This design was run with modified .lib files in place of the original ASAP7 PDK's. Gate delays, capacitances and power were changed (see the excerpt below), so these are not the results of the original ASAP7. The PDK's .lef, .gds and wire RC files are unchanged.

<file path="src/rtl/pipe_stage_reg.sv">
// pipe_stage_reg: reusable handshaked pipeline stage register (valid/ready, sync flush).
// Carries a control field that is forced to zero on bubbles and an unmasked data field.
// Define PIPE_SKID_EN for a two-entry (main + skid) build whose in_ready is registered.
// Without it the stage holds a single entry and in_ready depends combinationally on out_ready.
module pipe_stage_reg #(
  parameter int unsigned CTRL_W = 2,
  parameter int unsigned DATA_W = 69
) (
  input  logic              clk,
  input  logic              rst,
  input  logic              flush,
  input  logic              in_valid,
  output logic              in_ready,
  input  logic [CTRL_W-1:0] in_ctrl,
  input  logic [DATA_W-1:0] in_data,
  output logic              out_valid,
  input  logic              out_ready,
  output logic [CTRL_W-1:0] out_ctrl,
  output logic [DATA_W-1:0] out_data,
  output logic [1:0]        out_count
);

  // Main entry: always the oldest held beat, drives the outputs.
  logic              main_valid_q, main_valid_d;
  logic [CTRL_W-1:0] main_ctrl_q,  main_ctrl_d;
  logic [DATA_W-1:0] main_data_q,  main_data_d;

  logic in_fire;
  logic out_fire;
  logic skid_valid;

  assign in_fire  = in_valid & in_ready;
  assign out_fire = main_valid_q & out_ready;

`ifdef PIPE_SKID_EN
  // Skid entry: absorbs the one beat that arrives after out_ready drops.
  logic              skid_valid_q, skid_valid_d;
  logic [CTRL_W-1:0] skid_ctrl_q,  skid_ctrl_d;
  logic [DATA_W-1:0] skid_data_q,  skid_data_d;

  // Straight from a flop, so long downstream stall wires never reach upstream logic.
  assign in_ready   = ~skid_valid_q;
  assign skid_valid = skid_valid_q;

  // Next state: flush beats everything; otherwise drain skid first, keeping arrival order.
  always_comb begin
    main_valid_d = main_valid_q;
    main_ctrl_d  = main_ctrl_q;
    main_data_d  = main_data_q;
    skid_valid_d = skid_valid_q;
    skid_ctrl_d  = skid_ctrl_q;
    skid_data_d  = skid_data_q;
    if (flush) begin
      main_valid_d = 1'b0;
      skid_valid_d = 1'b0;
    end else if (out_fire) begin
      if (skid_valid_q) begin
        // in_ready is low here, so no input can compete with the move.
        main_valid_d = 1'b1;
        main_ctrl_d  = skid_ctrl_q;
        main_data_d  = skid_data_q;
        skid_valid_d = 1'b0;
      end else if (in_fire) begin
        main_valid_d = 1'b1;
        main_ctrl_d  = in_ctrl;
        main_data_d  = in_data;
      end else begin
        main_valid_d = 1'b0;
      end
    end else if (in_fire) begin
      if (main_valid_q) begin
        skid_valid_d = 1'b1;
        skid_ctrl_d  = in_ctrl;
        skid_data_d  = in_data;
      end else begin
        main_valid_d = 1'b1;
        main_ctrl_d  = in_ctrl;
        main_data_d  = in_data;
      end
    end
  end

  // State registers for both entries, cleared asynchronously.
  always_ff @(posedge clk or posedge rst) begin
    if (rst) begin
      main_valid_q <= 1'b0;
      main_ctrl_q  <= '0;
      main_data_q  <= '0;
      skid_valid_q <= 1'b0;
      skid_ctrl_q  <= '0;
      skid_data_q  <= '0;
    end else begin
      main_valid_q <= main_valid_d;
      main_ctrl_q  <= main_ctrl_d;
      main_data_q  <= main_data_d;
      skid_valid_q <= skid_valid_d;
      skid_ctrl_q  <= skid_ctrl_d;
      skid_data_q  <= skid_data_d;
    end
  end
`else
  // Single entry: accept whenever the held beat leaves in the same cycle.
  assign in_ready   = ~main_valid_q | out_ready;
  assign skid_valid = 1'b0;

  // Next state: flush wins; otherwise replace, drain or load the single entry.
  always_comb begin
    main_valid_d = main_valid_q;
    main_ctrl_d  = main_ctrl_q;
    main_data_d  = main_data_q;
    if (flush) begin
      main_valid_d = 1'b0;
    end else if (in_fire) begin
      main_valid_d = 1'b1;
      main_ctrl_d  = in_ctrl;
      main_data_d  = in_data;
    end else if (out_fire) begin
      main_valid_d = 1'b0;
    end
  end

  // State register for the single entry, cleared asynchronously.
  always_ff @(posedge clk or posedge rst) begin
    if (rst) begin
      main_valid_q <= 1'b0;
      main_ctrl_q  <= '0;
      main_data_q  <= '0;
    end else begin
      main_valid_q <= main_valid_d;
      main_ctrl_q  <= main_ctrl_d;
      main_data_q  <= main_data_d;
    end
  end
`endif

  // Outputs: control is masked on bubbles so downstream never commits an invalid beat.
  always_comb begin
    out_valid = main_valid_q;
    out_ctrl  = main_valid_q ? main_ctrl_q : '0;
    out_data  = main_data_q;
    out_count = {1'b0, main_valid_q} + {1'b0, skid_valid};
  end

endmodule

</file>
<file path="config.mk">
export PLATFORM = asap7
export DESIGN_NAME = pipe_stage_reg
export DESIGN_NICKNAME = d
export VERILOG_FILES = /design/src/rtl/pipe_stage_reg.sv
export SDC_FILE = /design/constraint.sdc
export NUM_CORES = 1
export LEC_CHECK = 0
export ABC_AREA = 1
export ABC_CLOCK_PERIOD_IN_PS = 209
export BUFFER_PORTS_ARGS = -buffer_cell BUFx2_ASAP7_75t_R
export CAP_MARGIN = 20
export CORE_UTILIZATION = 40
export CORNER = TC
export CTS_CLUSTER_SIZE = 30
export DETAILED_ROUTE_END_ITERATION = 10
export PLACE_DENSITY = 0.69
export SLEW_MARGIN = 20
export SYNTH_ARGS = -nofsm -noshare
export SYNTH_HDL_FRONTEND = slang
export SYNTH_SLANG_ARGS = --single-unit
export TC_NLDM_LIB_FILES = /design/modified/asap7sc7p5t_AO_RVT_TT_nldm_211120.lib /design/modified/asap7sc7p5t_INVBUF_RVT_TT_nldm_220122.lib /design/modified/asap7sc7p5t_OA_RVT_TT_nldm_211120.lib /design/modified/asap7sc7p5t_SIMPLE_RVT_TT_nldm_211120.lib /design/modified/asap7sc7p5t_SEQ_RVT_TT_nldm_220123.lib
</file>
<file path="constraint.sdc">
# times in ps, capacitances in fF
create_clock -name clk -period 209 [get_ports clk]
set_input_delay 0 -clock clk [delete_from_list [all_inputs] [get_ports clk]]
set_output_delay 0 -clock clk [all_outputs]
set_load 0.5 [all_outputs]
</file>
<file path="asap7_excerpts/config.mk">
# Some lines of asap7/config.mk
# The design's config.mk overrides what is set with ?=.
export DONT_USE_CELLS          = *x1p*_ASAP7* *xp*_ASAP7*
export DONT_USE_CELLS          += SDF* ICG*
export IO_PLACER_H             ?= M4
export IO_PLACER_V             ?= M5
export MIN_ROUTING_LAYER       ?= M2
export MIN_CLK_ROUTING_LAYER   ?= M4
export MAX_ROUTING_LAYER       ?= M7
</file>
<file path="asap7_excerpts/tech.lef">
# Some lines of asap7/lef/asap7_tech_1x_201209.lef
LAYER M2
  TYPE ROUTING ;
  DIRECTION HORIZONTAL ;
  WIDTH 0.018 ;
  PITCH 0.045 0.036 ;
END M2
LAYER M3
  TYPE ROUTING ;
  DIRECTION VERTICAL ;
  PITCH 0.036 ;
  WIDTH 0.018 ;
END M3
LAYER M4
  TYPE ROUTING ;
  DIRECTION HORIZONTAL ;
  PITCH 0.048 ;
  WIDTH 0.024 ;
END M4
LAYER M5
  TYPE ROUTING ;
  DIRECTION VERTICAL ;
  PITCH 0.048 ;
  WIDTH 0.024 ;
END M5
LAYER M6
  TYPE ROUTING ;
  DIRECTION HORIZONTAL ;
  PITCH 0.064 ;
  WIDTH 0.032 ;
END M6
LAYER M7
  TYPE ROUTING ;
  DIRECTION VERTICAL ;
  PITCH 0.064 ;
  WIDTH 0.032 ;
  TYPE ROUTING ;
  DIRECTION VERTICAL ;
END M7
# Some lines of asap7/lef/asap7sc7p5t_28_R_1x_220121a.lef
SITE asap7sc7p5t
  CLASS CORE ;
  SIZE 0.054 BY 0.270 ;
END asap7sc7p5t
</file>
<file path="asap7_excerpts/setRC.tcl">
# Some lines of asap7/setRC.tcl
# Resistance in kohm and capacitance in fF, per um of wire. Final timing uses extracted values instead.
set_layer_rc -layer M2 -resistance 4.62311E-02 -capacitance 1.84542E-01
set_layer_rc -layer M3 -resistance 3.63251E-02 -capacitance 1.53955E-01
set_layer_rc -layer M4 -resistance 2.03083E-02 -capacitance 1.89434E-01
set_layer_rc -layer M5 -resistance 1.93005E-02 -capacitance 1.71593E-01
set_layer_rc -layer M6 -resistance 1.18619E-02 -capacitance 1.76146E-01
set_layer_rc -layer M7 -resistance 1.25311E-02 -capacitance 1.47030E-01
set_wire_rc -signal -resistance 3.23151E-02 -capacitance 1.73323E-01
set_wire_rc -clock -resistance 5.13971E-02 -capacitance 1.44549E-01
</file>
<file path="asap7_excerpts/modified/cells.lib">
/* Modified .lib (not the original ASAP7 values) */
/* Excerpt of the modified library that the flow read. Cells: for some kinds of gate, the type with
   the most instances after synthesis of the first run. It also covers part of the worst setup path
   after layout of the first run. Some of that path's arcs have their delay table, with only the
   index points near the path's slews and loads. Further tables are examples, with their first few
   index points only. All files have the units and conditions of the first. Everything else is left
   out. */
/* /design/modified/asap7sc7p5t_AO_RVT_TT_nldm_211120.lib (modified) */
library (asap7sc7p5t_AO_RVT_TT_nldm_211120) {
  delay_model : table_lookup;
  capacitive_load_unit (1,ff);
  leakage_power_unit : "1pW";
  time_unit : "1ps";
  voltage_unit : "1V";
  nom_voltage : 0.7;
  lu_table_template (delay_template_7x7_x1) {
    variable_1 : input_net_transition;
    variable_2 : total_output_net_capacitance;
  }
  cell (AOI21x1_ASAP7_75t_R) {
    area : 0.11664;
    leakage_power () {
      value : 58.4011;
    }
    pin (Y) {
      direction : output;
      function : "(!A1 * !B) + (!A2 * !B)";
      max_capacitance : 23.04;
      timing () {
        related_pin : "A1";
        timing_sense : negative_unate;
        timing_type : combinational;
        cell_rise (delay_template_7x7_x1) {
          index_1 ("5, 10");
          index_2 ("0.36, 0.72, 1.44");
          values ( \
            "8.22399, 9.76198, 12.7172", \
            "9.4793, 11.0027, 13.9756" \
          );
        }
      }
    }
    pin (A1) {
      direction : input;
      capacitance : 1.04577;
      rise_capacitance : 1.0329;
      fall_capacitance : 1.04577;
    }
    pin (A2) {
      direction : input;
      capacitance : 0.905492;
      rise_capacitance : 0.905492;
      fall_capacitance : 0.904717;
    }
    pin (B) {
      direction : input;
      capacitance : 1.06631;
      rise_capacitance : 1.06631;
      fall_capacitance : 1.06446;
    }
  }
}
/* /design/modified/asap7sc7p5t_INVBUF_RVT_TT_nldm_220122.lib (modified) */
library (asap7sc7p5t_INVBUF_RVT_TT_nldm_211120) {
  lu_table_template (delay_template_7x7_x1) {
    variable_1 : input_net_transition;
    variable_2 : total_output_net_capacitance;
  }
  power_lut_template (power_template_7x7_x1) {
    variable_1 : input_transition_time;
    variable_2 : total_output_net_capacitance;
  }
  cell (BUFx16f_ASAP7_75t_R) {
    area : 0.32076;
    pin (Y) {
      direction : output;
      function : "A";
      max_capacitance : 737.28;
      timing () {
        related_pin : "A";
        timing_sense : positive_unate;
        timing_type : combinational;
        cell_fall (delay_template_7x7_x1) {
          index_1 ("10, 20, 40");
          index_2 ("11.52, 23.04, 46.08");
          values ( \
            "26.8248, 30.9793, 38.049", \
            "31.2594, 35.4001, 42.4745", \
            "39.3065, 43.5122, 50.608" \
          );
        }
      }
    }
    pin (A) {
      direction : input;
      capacitance : 2.22478;
      rise_capacitance : 2.22446;
      fall_capacitance : 2.22478;
    }
  }
  cell (BUFx2_ASAP7_75t_R) {
    area : 0.0729;
    leakage_power () {
      value : 102.319;
    }
    pin (Y) {
      direction : output;
      function : "A";
      max_capacitance : 92.16;
    }
    pin (A) {
      direction : input;
      capacitance : 0.507565;
      rise_capacitance : 0.507565;
      fall_capacitance : 0.507518;
    }
  }
  cell (BUFx6f_ASAP7_75t_R) {
    area : 0.1458;
    pin (Y) {
      direction : output;
      function : "A";
      max_capacitance : 184.32;
      timing () {
        related_pin : "A";
        timing_sense : positive_unate;
        timing_type : combinational;
        cell_fall (delay_template_7x7_x1) {
          index_1 ("5, 10, 20");
          index_2 ("2.88, 5.76");
          values ( \
            "19.027, 21.7252", \
            "21.223, 23.9234", \
            "25.5125, 28.1747" \
          );
        }
      }
    }
    pin (A) {
      direction : input;
      capacitance : 1.14273;
      rise_capacitance : 1.14161;
      fall_capacitance : 1.14273;
    }
  }
  cell (INVx2_ASAP7_75t_R) {
    area : 0.05832;
    leakage_power () {
      value : 37.8577;
    }
    pin (Y) {
      direction : output;
      function : "!A";
      max_capacitance : 92.16;
      timing () {
        related_pin : "A";
        timing_sense : negative_unate;
        timing_type : combinational;
        cell_rise (delay_template_7x7_x1) {
          index_1 ("5, 10, 20");
          index_2 ("1.44, 2.88");
          values ( \
            "6.49347, 9.41474", \
            "8.27935, 11.1874", \
            "11.0707, 14.8192" \
          );
        }
      }
      internal_power () {
        related_pin : "A";
        rise_power (power_template_7x7_x1) {
          index_1 ("5, 10, 20");
          index_2 ("1.44, 2.88");
          values ( \
            "0.186901, 0.192334", \
            "0.177095, 0.181517", \
            "0.175819, 0.178222" \
          );
        }
      }
    }
    pin (A) {
      direction : input;
      capacitance : 1.41944;
      rise_capacitance : 1.41944;
      fall_capacitance : 1.41802;
    }
  }
}
/* /design/modified/asap7sc7p5t_SIMPLE_RVT_TT_nldm_211120.lib (modified) */
library (asap7sc7p5t_SIMPLE_RVT_TT_nldm_211120) {
  lu_table_template (delay_template_7x7_x1) {
    variable_1 : input_net_transition;
    variable_2 : total_output_net_capacitance;
  }
  power_lut_template (power_template_7x7_x1) {
    variable_1 : input_transition_time;
    variable_2 : total_output_net_capacitance;
  }
  cell (NAND2x2_ASAP7_75t_R) {
    area : 0.1458;
    leakage_power () {
      value : 89.4108;
    }
    pin (Y) {
      direction : output;
      function : "(!A) + (!B)";
      max_capacitance : 92.16;
      timing () {
        related_pin : "A";
        timing_sense : negative_unate;
        timing_type : combinational;
        cell_rise (delay_template_7x7_x1) {
          index_1 ("5, 10, 20");
          index_2 ("1.44, 2.88, 5.76");
          values ( \
            "8.2464, 10.6753, 15.2476", \
            "9.6012, 11.997, 16.712", \
            "12.5169, 14.952, 19.6287" \
          );
        }
      }
      internal_power () {
        related_pin : "B";
        rise_power (power_template_7x7_x1) {
          index_1 ("5, 10");
          index_2 ("1.44, 2.88, 5.76");
          values ( \
            "0.440535, 0.457437, 0.475201", \
            "0.423004, 0.438673, 0.45202" \
          );
        }
      }
    }
    pin (A) {
      direction : input;
      capacitance : 1.72985;
      rise_capacitance : 1.72985;
      fall_capacitance : 1.66279;
    }
    pin (B) {
      direction : input;
      capacitance : 1.83557;
      rise_capacitance : 1.83433;
      fall_capacitance : 1.83557;
    }
  }
  cell (NOR2x1_ASAP7_75t_R) {
    area : 0.08748;
    leakage_power () {
      value : 52.5202;
    }
    pin (Y) {
      direction : output;
      function : "(!A * !B)";
      max_capacitance : 46.08;
      timing () {
        related_pin : "A";
        timing_sense : negative_unate;
        timing_type : combinational;
        cell_rise (delay_template_7x7_x1) {
          index_1 ("5, 10");
          index_2 ("0.72, 1.44");
          values ( \
            "8.73638, 11.3774", \
            "10.1517, 12.8136" \
          );
        }
      }
    }
    pin (A) {
      direction : input;
      capacitance : 0.89121;
      rise_capacitance : 0.857731;
      fall_capacitance : 0.89121;
    }
    pin (B) {
      direction : input;
      capacitance : 0.90529;
      rise_capacitance : 0.90529;
      fall_capacitance : 0.903092;
    }
  }
  cell (OR2x6_ASAP7_75t_R) {
    area : 0.17496;
    leakage_power () {
      value : 190.283;
    }
    pin (Y) {
      direction : output;
      function : "(A) + (B)";
      max_capacitance : 184.32;
      timing () {
        related_pin : "A";
        timing_sense : positive_unate;
        timing_type : combinational;
        cell_fall (delay_template_7x7_x1) {
          index_1 ("20, 40");
          index_2 ("2.88, 5.76, 11.52, 23.04");
          values ( \
            "21.9599, 24.0607, 27.4373, 33.0531", \
            "26.7801, 28.8694, 32.245, 37.8745" \
          );
        }
      }
    }
    pin (A) {
      direction : input;
      capacitance : 1.13877;
      rise_capacitance : 1.13877;
      fall_capacitance : 1.13808;
    }
    pin (B) {
      direction : input;
      capacitance : 1.12327;
      rise_capacitance : 1.09848;
      fall_capacitance : 1.12327;
    }
  }
  cell (TIEHIx1_ASAP7_75t_R) {
    area : 0.04374;
    leakage_power () {
      value : 0.534868;
    }
    pin (H) {
      direction : output;
      function : "1";
    }
  }
}
/* /design/modified/asap7sc7p5t_SEQ_RVT_TT_nldm_220123.lib (modified) */
library (asap7sc7p5t_SEQ_RVT_TT_nldm_220123) {
  lu_table_template (delay_template_7x7) {
    variable_1 : input_net_transition;
    variable_2 : total_output_net_capacitance;
  }
  power_lut_template (passive_power_template_7x1) {
    variable_1 : input_transition_time;
  }
  cell (DFFASRHQNx1_ASAP7_75t_R) {
    area : 0.37908;
    leakage_power () {
      value : 170.247;
    }
    pin (QN) {
      direction : output;
      function : "IQN";
      max_capacitance : 46.08;
      timing () {
        related_pin : "CLK";
        timing_sense : non_unate;
        timing_type : rising_edge;
        cell_fall (delay_template_7x7) {
          index_1 ("20, 40, 80");
          index_2 ("0.72, 1.44, 2.88, 5.76");
          values ( \
            "48.7774, 53.7344, 61.4603, 72.877", \
            "53.5867, 58.5496, 66.2778, 77.698", \
            "60.5558, 65.5351, 73.2655, 84.6888" \
          );
        }
      }
    }
    pin (CLK) {
      direction : input;
      capacitance : 0.425867;
      rise_capacitance : 0.425867;
      fall_capacitance : 0.424208;
      internal_power () {
        when : "(!D * !RESETN * !SETN * !QN)";
        rise_power (passive_power_template_7x1) {
          index_1 ("5, 10, 20");
          values ( \
            "0.37382, 0.369751, 0.362919" \
          );
        }
      }
    }
    pin (D) {
      direction : input;
      capacitance : 0.516745;
      rise_capacitance : 0.516745;
      fall_capacitance : 0.514055;
    }
    pin (RESETN) {
      direction : input;
      capacitance : 0.680607;
      rise_capacitance : 0.680607;
      fall_capacitance : 0.678338;
    }
    pin (SETN) {
      direction : input;
      capacitance : 0.993094;
      rise_capacitance : 0.991061;
      fall_capacitance : 0.993094;
    }
    ff (IQN,IQNN) {
      clear : "!SETN";
      clocked_on : "CLK";
      next_state : "!D";
      preset : "!RESETN";
    }
  }
}
</file>
(results with the modified .lib)
# Cells and area after synthesis of the first run, for the excerpt's cell types
# synth_cells_by_type
cell	count	area_um2
NAND2x2	141	20.558
DFFASRHQNx1	72	27.294
INVx2	69	4.024
BUFx2	15	1.094
NOR2x1	2	0.175
OR2x6	1	0.175
BUFx6f	1	0.146
AOI21x1	1	0.117
TIEHIx1	1	0.044
other types (7)	89	14.157
all cells	392	67.782

# Slew, load and delay along the final worst setup path of the first run
# Extracted parasitics: loads include the wires, and delays are computed at the effective capacitance, not at the whole load.
# layout_launch
path_type	reg2out
launch_clock_arrival_ps	75.5
# layout_arcs
cell	pins	edges	wire_delay_in_ps	input_slew_ps	fanout	load_fF	cell_delay_ps
DFFASRHQNx1	CLK -> QN	rise -> fall	0.0	25.1	2	1.82	57.0
OR2x6	A -> Y	fall -> fall	0.1	26.3	7	8.49	26.9
BUFx16f	A -> Y	fall -> fall	0.9	14.2	2	3.26	25.7
BUFx6f	A -> Y	fall -> fall	0.8	9.3	1	0.78	19.0
# layout_capture
arrival_ps	205.8
required_ps	209.0
path_slack_ps	3.2

(results with the modified .lib)
==> metrics.md, run 1 <==
| Metric | Value |
|---|---|
| Yosys warns | 1 |
| Die Height | 15.0 um |
| CP max FO | 7 |
| R2R depth | 5 |
| Seq pwr share | 38.9% |
| Largest net degree at the start of global routing | 28 |
| Seq cells post-synth | 72 |
| CTS H-tree depth | 3 |
| Floorplan die width | 15.0 um |
| Synth Cell Area | 67.8 sq um |
| M3 Wirelength | 768 um |
| Post-route M2 wirelength | 498 um |
| Layout Skew | 4.09 ps |
| Cells after synthesis | 392 |
| Clock power share | 26.0% |
| RSZ-0062 raised after global routing | yes |
| Row count | 47 |
| Hold-critical path depth | 6 |
| Status | finished clean |
| Maximum vdd ir drop | 4370 uV |
| Max Cap Violations | 0 |
| Sw Pwr | 409 uW |
| Leakage power figure | 0.0470 uW |
| DRT Pass-1 Iters | 4 |
| Switching Fraction | 26.7% |
| Top-count cell post-synth | NAND2x2 |
| WL final | 1520 um |
| Share of cells above drive strength 1 | 73.6% |
| Synth unique cells | 16 |
| Cell Int Power | 1120 uW |
| Clock slew at reported path FFs | 27 ps |
| P&R area growth vs syn | 51.4% |
| Starting DRT DRC Count | 67 |
| Gr usage total | 7.97% |
| CTS sink count | 72 |
| Final Max Tran Viols | 0 |
| Relative slew slack | 64.7% |
| Synth cell count leaders | 141 x NAND2x2, 72 x DFFASRHQNx1, 71 x NAND3x1 |
| Clock Latency Late Sink | 75 ps |
| Smallest hold slack | 4.57 ps |
| Fin Setup TNS | 0 ps |
| Pwr/cell area | 14900 mW/mm^2 |
| Initial core utilization | 41.2% |
| Measured slew at the worst slew-check pin | 113 ps |
| Max clock buf depth | 2 |
| Arr. time, crit path | 206 ps |
| Worst Path Class, Setup | reg2out |
| Synth area leaders | DFFASRHQNx1 40%, NAND2x2 30%, NAND3x1 17% |
| Slowest stage delay, CP | 57 ps |
| Most used DFF post-synth | DFFASRHQNx1 |
| Synth area leader | DFFASRHQNx1 |
| Crit. End Element | output pin |
| IO Pins | 151 |
| Syn Area/Cell | 0.173 sq um |
| Min cycle time layout | 206 ps |
| Global-route wire length before repair | 2300 um |
| Cells along the critical path | OR2x6, BUFx16f, BUFx6f |
| Floorplan Core Area | 164 sq um |
| Slowest CP cell | DFFASRHQNx1 |
| Logic pwr share | 35.1% |
| Via count | 5019 |
| RePlAce Congestion | 0.554 |
| Vias in the first global route | 4935 |
| CTS tree | done |
| Setup violators final | 0 |
| Drt wl/cell | 1.61 um |
| Port-buffer cells | 149 |
| Cts bufs inserted | 9 |
| Final HPWL DP | 1010 um |
| Number of diodes | 0 |
| Max Clock Freq | 4.86 GHz |
| Die Footprint | 226 sq um |
| Final Hold Viols | 0 |
| Critical Path RT | 209 ps |
| Root Buffer | BUFx4 |
| Final nets | 921 |
| Worst min-delay path class | in2reg |
| M4 routed WL | 156 um |
| Yosys top cell area share | 40.3% |
| Async SR Flop Fraction | 100% |
| Grt total ovfl | 0 |
| Total Power | 1530 uW |
| Final ANT Viol Nets | 0 |
| Vias per cell | 5.32 |
| Fin crit share | 98.5% |
| Sequential share of the synthesized area | 40.3% |
| Post-route DRC violation count | 0 |
| Startpoint types | flip-flop |
what timing repair did:
action,in CTS,in global routing
cloned,1,0
pin swaps,1,1
resized for setup,7,2
endpoints found under the hold margin,94,68
hold buffers,144,80
setup endpoints to repair,1,23
setup buffers,1,6
state kept, by name, summed over array words and instances (netlist names):
signal,count
out_data,69
main_ctrl_q,2
out_valid,1
power by group through the flow:
| stage | Combinational, uW | Clock [uW] | Sequential (uW) |
|---|---|---|---|
| finish | 538 | 399 | 596 |
| global route | 563 | 418 | 599 |
| CTS | 503 | 406 | 596 |
| detailed placement | 441 | 0 | 610 |
| global placement | 435 | 0 | 610 |
| floorplan | 302 | 0 | 609 |
stage by stage:
step	instances	area [sq um]	utilization, %	worst slack (ps)
floorplan	463	70.9	-	12.5
global placement	696	83.0	50.5	15.3
detailed placement	696	83.0	50.5	10.4
CTS	858	96.2	58.5	-9.25
global route	944	103	62.4	-8.33
finish	944	103	62.4	3.20
path summary, 6_finish.rpt:
check | slack (ps) | end | start
worst max-delay path | 3 | in_ready | out_valid$_DFFE_PP0P_
worst min register to register | 60 | out_data[59]$_DFFE_PP0P_ | out_data[59]$_DFFE_PP0P_
worst max register to register | 3 | out_data[29]$_DFFE_PP0P_ | out_valid$_DFFE_PP0P_
max in group asynchronous | 131 | out_data[27]$_DFFE_PP0P_ | rst
min in group asynchronous | 21 | out_data[11]$_DFFE_PP0P_ | rst
worst min-delay path | 5 | out_data[7]$_DFFE_PP0P_ | out_ready
cell type report:
class                           count  area [sq um]
Fill cell                         732          61.8
Multi-Input combinational cell    219          32.7
Timing Repair Buffer              396          30.3
Sequential cell                    72          27.3
Inverter                           74          4.27
Tie cell                           73          3.19
Tap cell                           94          2.74
Clock buffer                       16          2.13
per-layer routing:
metal	GRT usage, %	share of wire [%]
M2	15.8	33
M3	15.9	51
M4	3.86	10
M5	3.76	6.3
M6	0	0
M7	0	0
placed cells by master (no fill, tap or decap):
| cell | Yosys | final |
|---|---|---|
| NAND2x1 | 2 | 2 |
| BUFx8 | 0 | 4 |
| INVx1 | 5 | 3 |
| NOR2x1 | 2 | 2 |
| INVx2 | 69 | 71 |
| AOI21x1 | 1 | 1 |
| DFFASRHQNx1 | 72 | 72 |
| TIELOx1 | 1 | 1 |
| BUFx10 | 0 | 4 |
| BUFx3 | 1 | 10 |
| BUFx16f | 0 | 1 |
| BUFx4f | 0 | 1 |
| OR2x6 | 1 | 1 |
| BUFx2 | 15 | 373 |
| BUFx4 | 0 | 9 |
| NAND3x1 | 71 | 71 |
| NOR2x2 | 1 | 1 |
| NAND2x2 | 141 | 141 |
| BUFx6f | 1 | 10 |
| TIEHIx1 | 1 | 72 |
critical path: cells and delay by family, from the launching register on:
family	cells	cell delay [ps]
buffers and inverters	2	45
DFF	1	57
and+or+nand+nor	1	27
logic make-up after synthesis:
family	Yosys count	share of synthesized area (%)
compound gates	1	0.172
buf+inv	99	11.3
flops	72	40.3
other cells	2	0.129
simple gates	218	48.1
Power figures use the tool's default switching activity.
==> inputs of run 2 (changes only) <==
- CELL_PAD_IN_SITES_DETAIL_PLACEMENT: unset -> 1
- CELL_PAD_IN_SITES_GLOBAL_PLACEMENT: unset -> 1
- GPL_ROUTABILITY_DRIVEN: unset -> 0
- GPL_TIMING_DRIVEN: unset -> 0
- PLACE_DENSITY: 0.69 -> 0.81
(results with the modified .lib)
==> run 2 against run 1 <==
The run now ends with negative setup slack unresolved. Clock skew hardly changed. Power down 1.7%. Clock-buffer cell count fell by 4. Hold slack better by 4.1 ps. Sequential cell count did not move. Critical path depth grew 1. Combinational power is 6.1% higher. Register-to-register slack got worse by 3 ps. Core utilization rose by 1.2 points. First-iteration DRC count decreased by 36%. Maximum frequency fell by 6.4%. Global-route usage up 1.1 points. Critical path type unchanged. Largest power group unchanged.
==> metrics.md, run 2 (synthesis gave the netlist of run 1 again) <==
| Metric | Value |
|---|---|
| Cts bufs inserted | 9 |
| Final Max Tran Viols | 0 |
| Fin crit share | 105% |
| Final ANT Viol Nets | 0 |
| Final Hold Viols | 0 |
| WL final | 2000 um |
| Layout Skew | 4.10 ps |
| Logic pwr share | 37.9% |
| Port-buffer cells | 149 |
| Measured slew at the worst slew-check pin | 85.3 ps |
| CTS sink count | 72 |
| Share of cells above drive strength 1 | 74.0% |
| Worst Path Class, Setup | reg2out |
| Final nets | 931 |
| Commonest non-fill, non-tap cell in the layout | BUFx2 |
| Clock Latency Late Sink | 76 ps |
| Number of diodes | 0 |
| Post-route M2 wirelength | 637 um |
| RSZ-0062 raised after global routing | yes |
| Die Height | 15.0 um |
| Max Clock Freq | 4.55 GHz |
| DRT Pass-1 Iters | 3 |
| Root Buffer | BUFx4 |
| Gr usage total | 9.09% |
| Max Cap Violations | 0 |
| CP max FO | 3 |
| Post-layout util | 63.6% |
| Floorplan die width | 15.0 um |
| Pwr/cell area | 14400 mW/mm^2 |
| IO Pins | 151 |
| Via count | 5292 |
| Vias in the first global route | 5210 |
| Area after DPL | 85.2 sq um |
| Crit-path most repeated cell | BUFx12f |
| Arr. time, crit path | 220 ps |
| M4 routed WL | 175 um |
| M3 Wirelength | 1100 um |
| Clock power share | 22.3% |
| Leakage power figure | 0.0490 uW |
| Initial core utilization | 41.2% |
| Clock slew at reported path FFs | 29 ps |
| Worst min-delay path class | in2reg |
| Slowest CP cell | DFFASRHQNx1 |
| Max clock buf depth | 2 |
| Drt wl/cell | 2.10 um |
| Post-placement cell count | 708 |
| Highest-count cells in the layout ignoring fill and taps | 381 x BUFx2, 141 x NAND2x2, 74 x INVx2, 72 x DFFASRHQNx1, 72 x TIEHIx1 |
| Maximum vdd ir drop | 5260 uV |
| Seq pwr share | 39.8% |
| CTS tree | done |
| Slowest stage delay, CP | 58 ps |
| Row count | 47 |
| Final worst slack | -10.8 ps |
| Vias per cell | 5.55 |
| Starting DRT DRC Count | 43 |
| Cells along the critical path | OR2x6, BUFx12f, BUFx12f, BUFx6f |
| Relative slew slack | 73.3% |
| Sw Pwr | 440 uW |
| Cell Int Power | 1070 uW |
| Min cycle time layout | 220 ps |
| Crit. End Element | output pin |
| Startpoint types | flip-flop |
| Highest metal used | M5 |
| Global-route wire length before repair | 2610 um |
| Floorplan Core Area | 164 sq um |
| Setup violators final | 1 |
| Largest net degree at the start of global routing | 34 |
| Switching Fraction | 29.2% |
| Failing checks | negative setup slack |
| Status | finished, violations left |
| Grt total ovfl | 0 |
| Max FFs per register | 69 |
| Post-route DRC violation count | 0 |
| Post-Layout Cell Count | 954 |
| Final Cell Area | 105 sq um |
| Critical Path RT | 209 ps |
| P&R area growth vs syn | 54.3% |
| Die Footprint | 226 sq um |
| CTS H-tree depth | 3 |
| Final HPWL DP | 1050 um |
## run 2: area by class of cell
cell class / instances / area [sq um]
clock inverter: 4 / 0.233
tap: 94 / 2.74
inverter: 74 / 4.29
multi-input combinational: 219 / 32.7
timing repair buffer: 382 / 28.6
buffer: 24 / 4.02
sequential: 72 / 27.3
tie: 73 / 3.19
fill: 1250 / 59.9
clock buffer: 12 / 1.50
## run 2: critical path, delay by kind of cell (launching register included)
family,cells,cell delay [ps]
flip-flops,1,58
buffers and inverters,3,59
AND/OR/NAND/NOR,1,24
## run 2: path summary, 6_finish.rpt
check / startpoint / to / slack, ps / cells after the start
setup / recovery: out_valid$_DFFE_PP0P_ / in_ready / -11 / 4
setup reg to reg: out_valid$_DFFE_PP0P_ / out_data[59]$_DFFE_PP0P_ / 0.7 / 6
hold / removal: in_data[18] / out_data[18]$_DFFE_PP0P_ / 9 / 6
max in group asynchronous: rst / out_data[31]$_DFFE_PP0P_ / 152 / 6
hold reg to reg: out_data[32]$_DFFE_PP0P_ / out_data[32]$_DFFE_PP0P_ / 58 / 3
min in group asynchronous: rst / out_data[2]$_DFFE_PP0P_ / 22 / 6
## run 2: stage by stage
| step | hold slack (ps) | total power (uW) | setup WS [ps] | setup TNS, ps |
|---|---|---|---|---|
| after global routing | 4.91 | 1550 | -20.6 | -54.2 |
| after floorplan | -4.03 | 912 | 12.5 | 0 |
| after detailed placement | 20.0 | 1070 | -8.87 | -372 |
| after CTS | -55.5 | 1460 | -12.4 | -12.4 |
| after global placement | 20.9 | 1060 | -49.7 | -3498 |
| final | 8.72 | 1510 | -10.8 | -10.8 |
## run 2: layer usage
metal / track usage, % / vias to the layer above
M1: - / 2003
M2: 17.6 / 2876
M3: 20.1 / 326
M4: 3.57 / 87
M5: 2.97 / 0
M6: 0 / 0
M7: 0 / -
## run 2: timing repair
action,CTS,global route
hold buffers,146,79
hold endpoints to repair,144,71
setup endpoints to repair,72,64
pin swaps,1,2
setup buffers,5,1
gates resized for setup,14,10
## run 2: power by group through the flow
stage                     combinational, uW  clock [uW]  sequential, uW
after CTS                               526         338             597
after floorplan                         302           0             609
after global routing                    597         353             602
final                                   571         336             599
after global placement                  445           0             612
after detailed placement                458           0             611
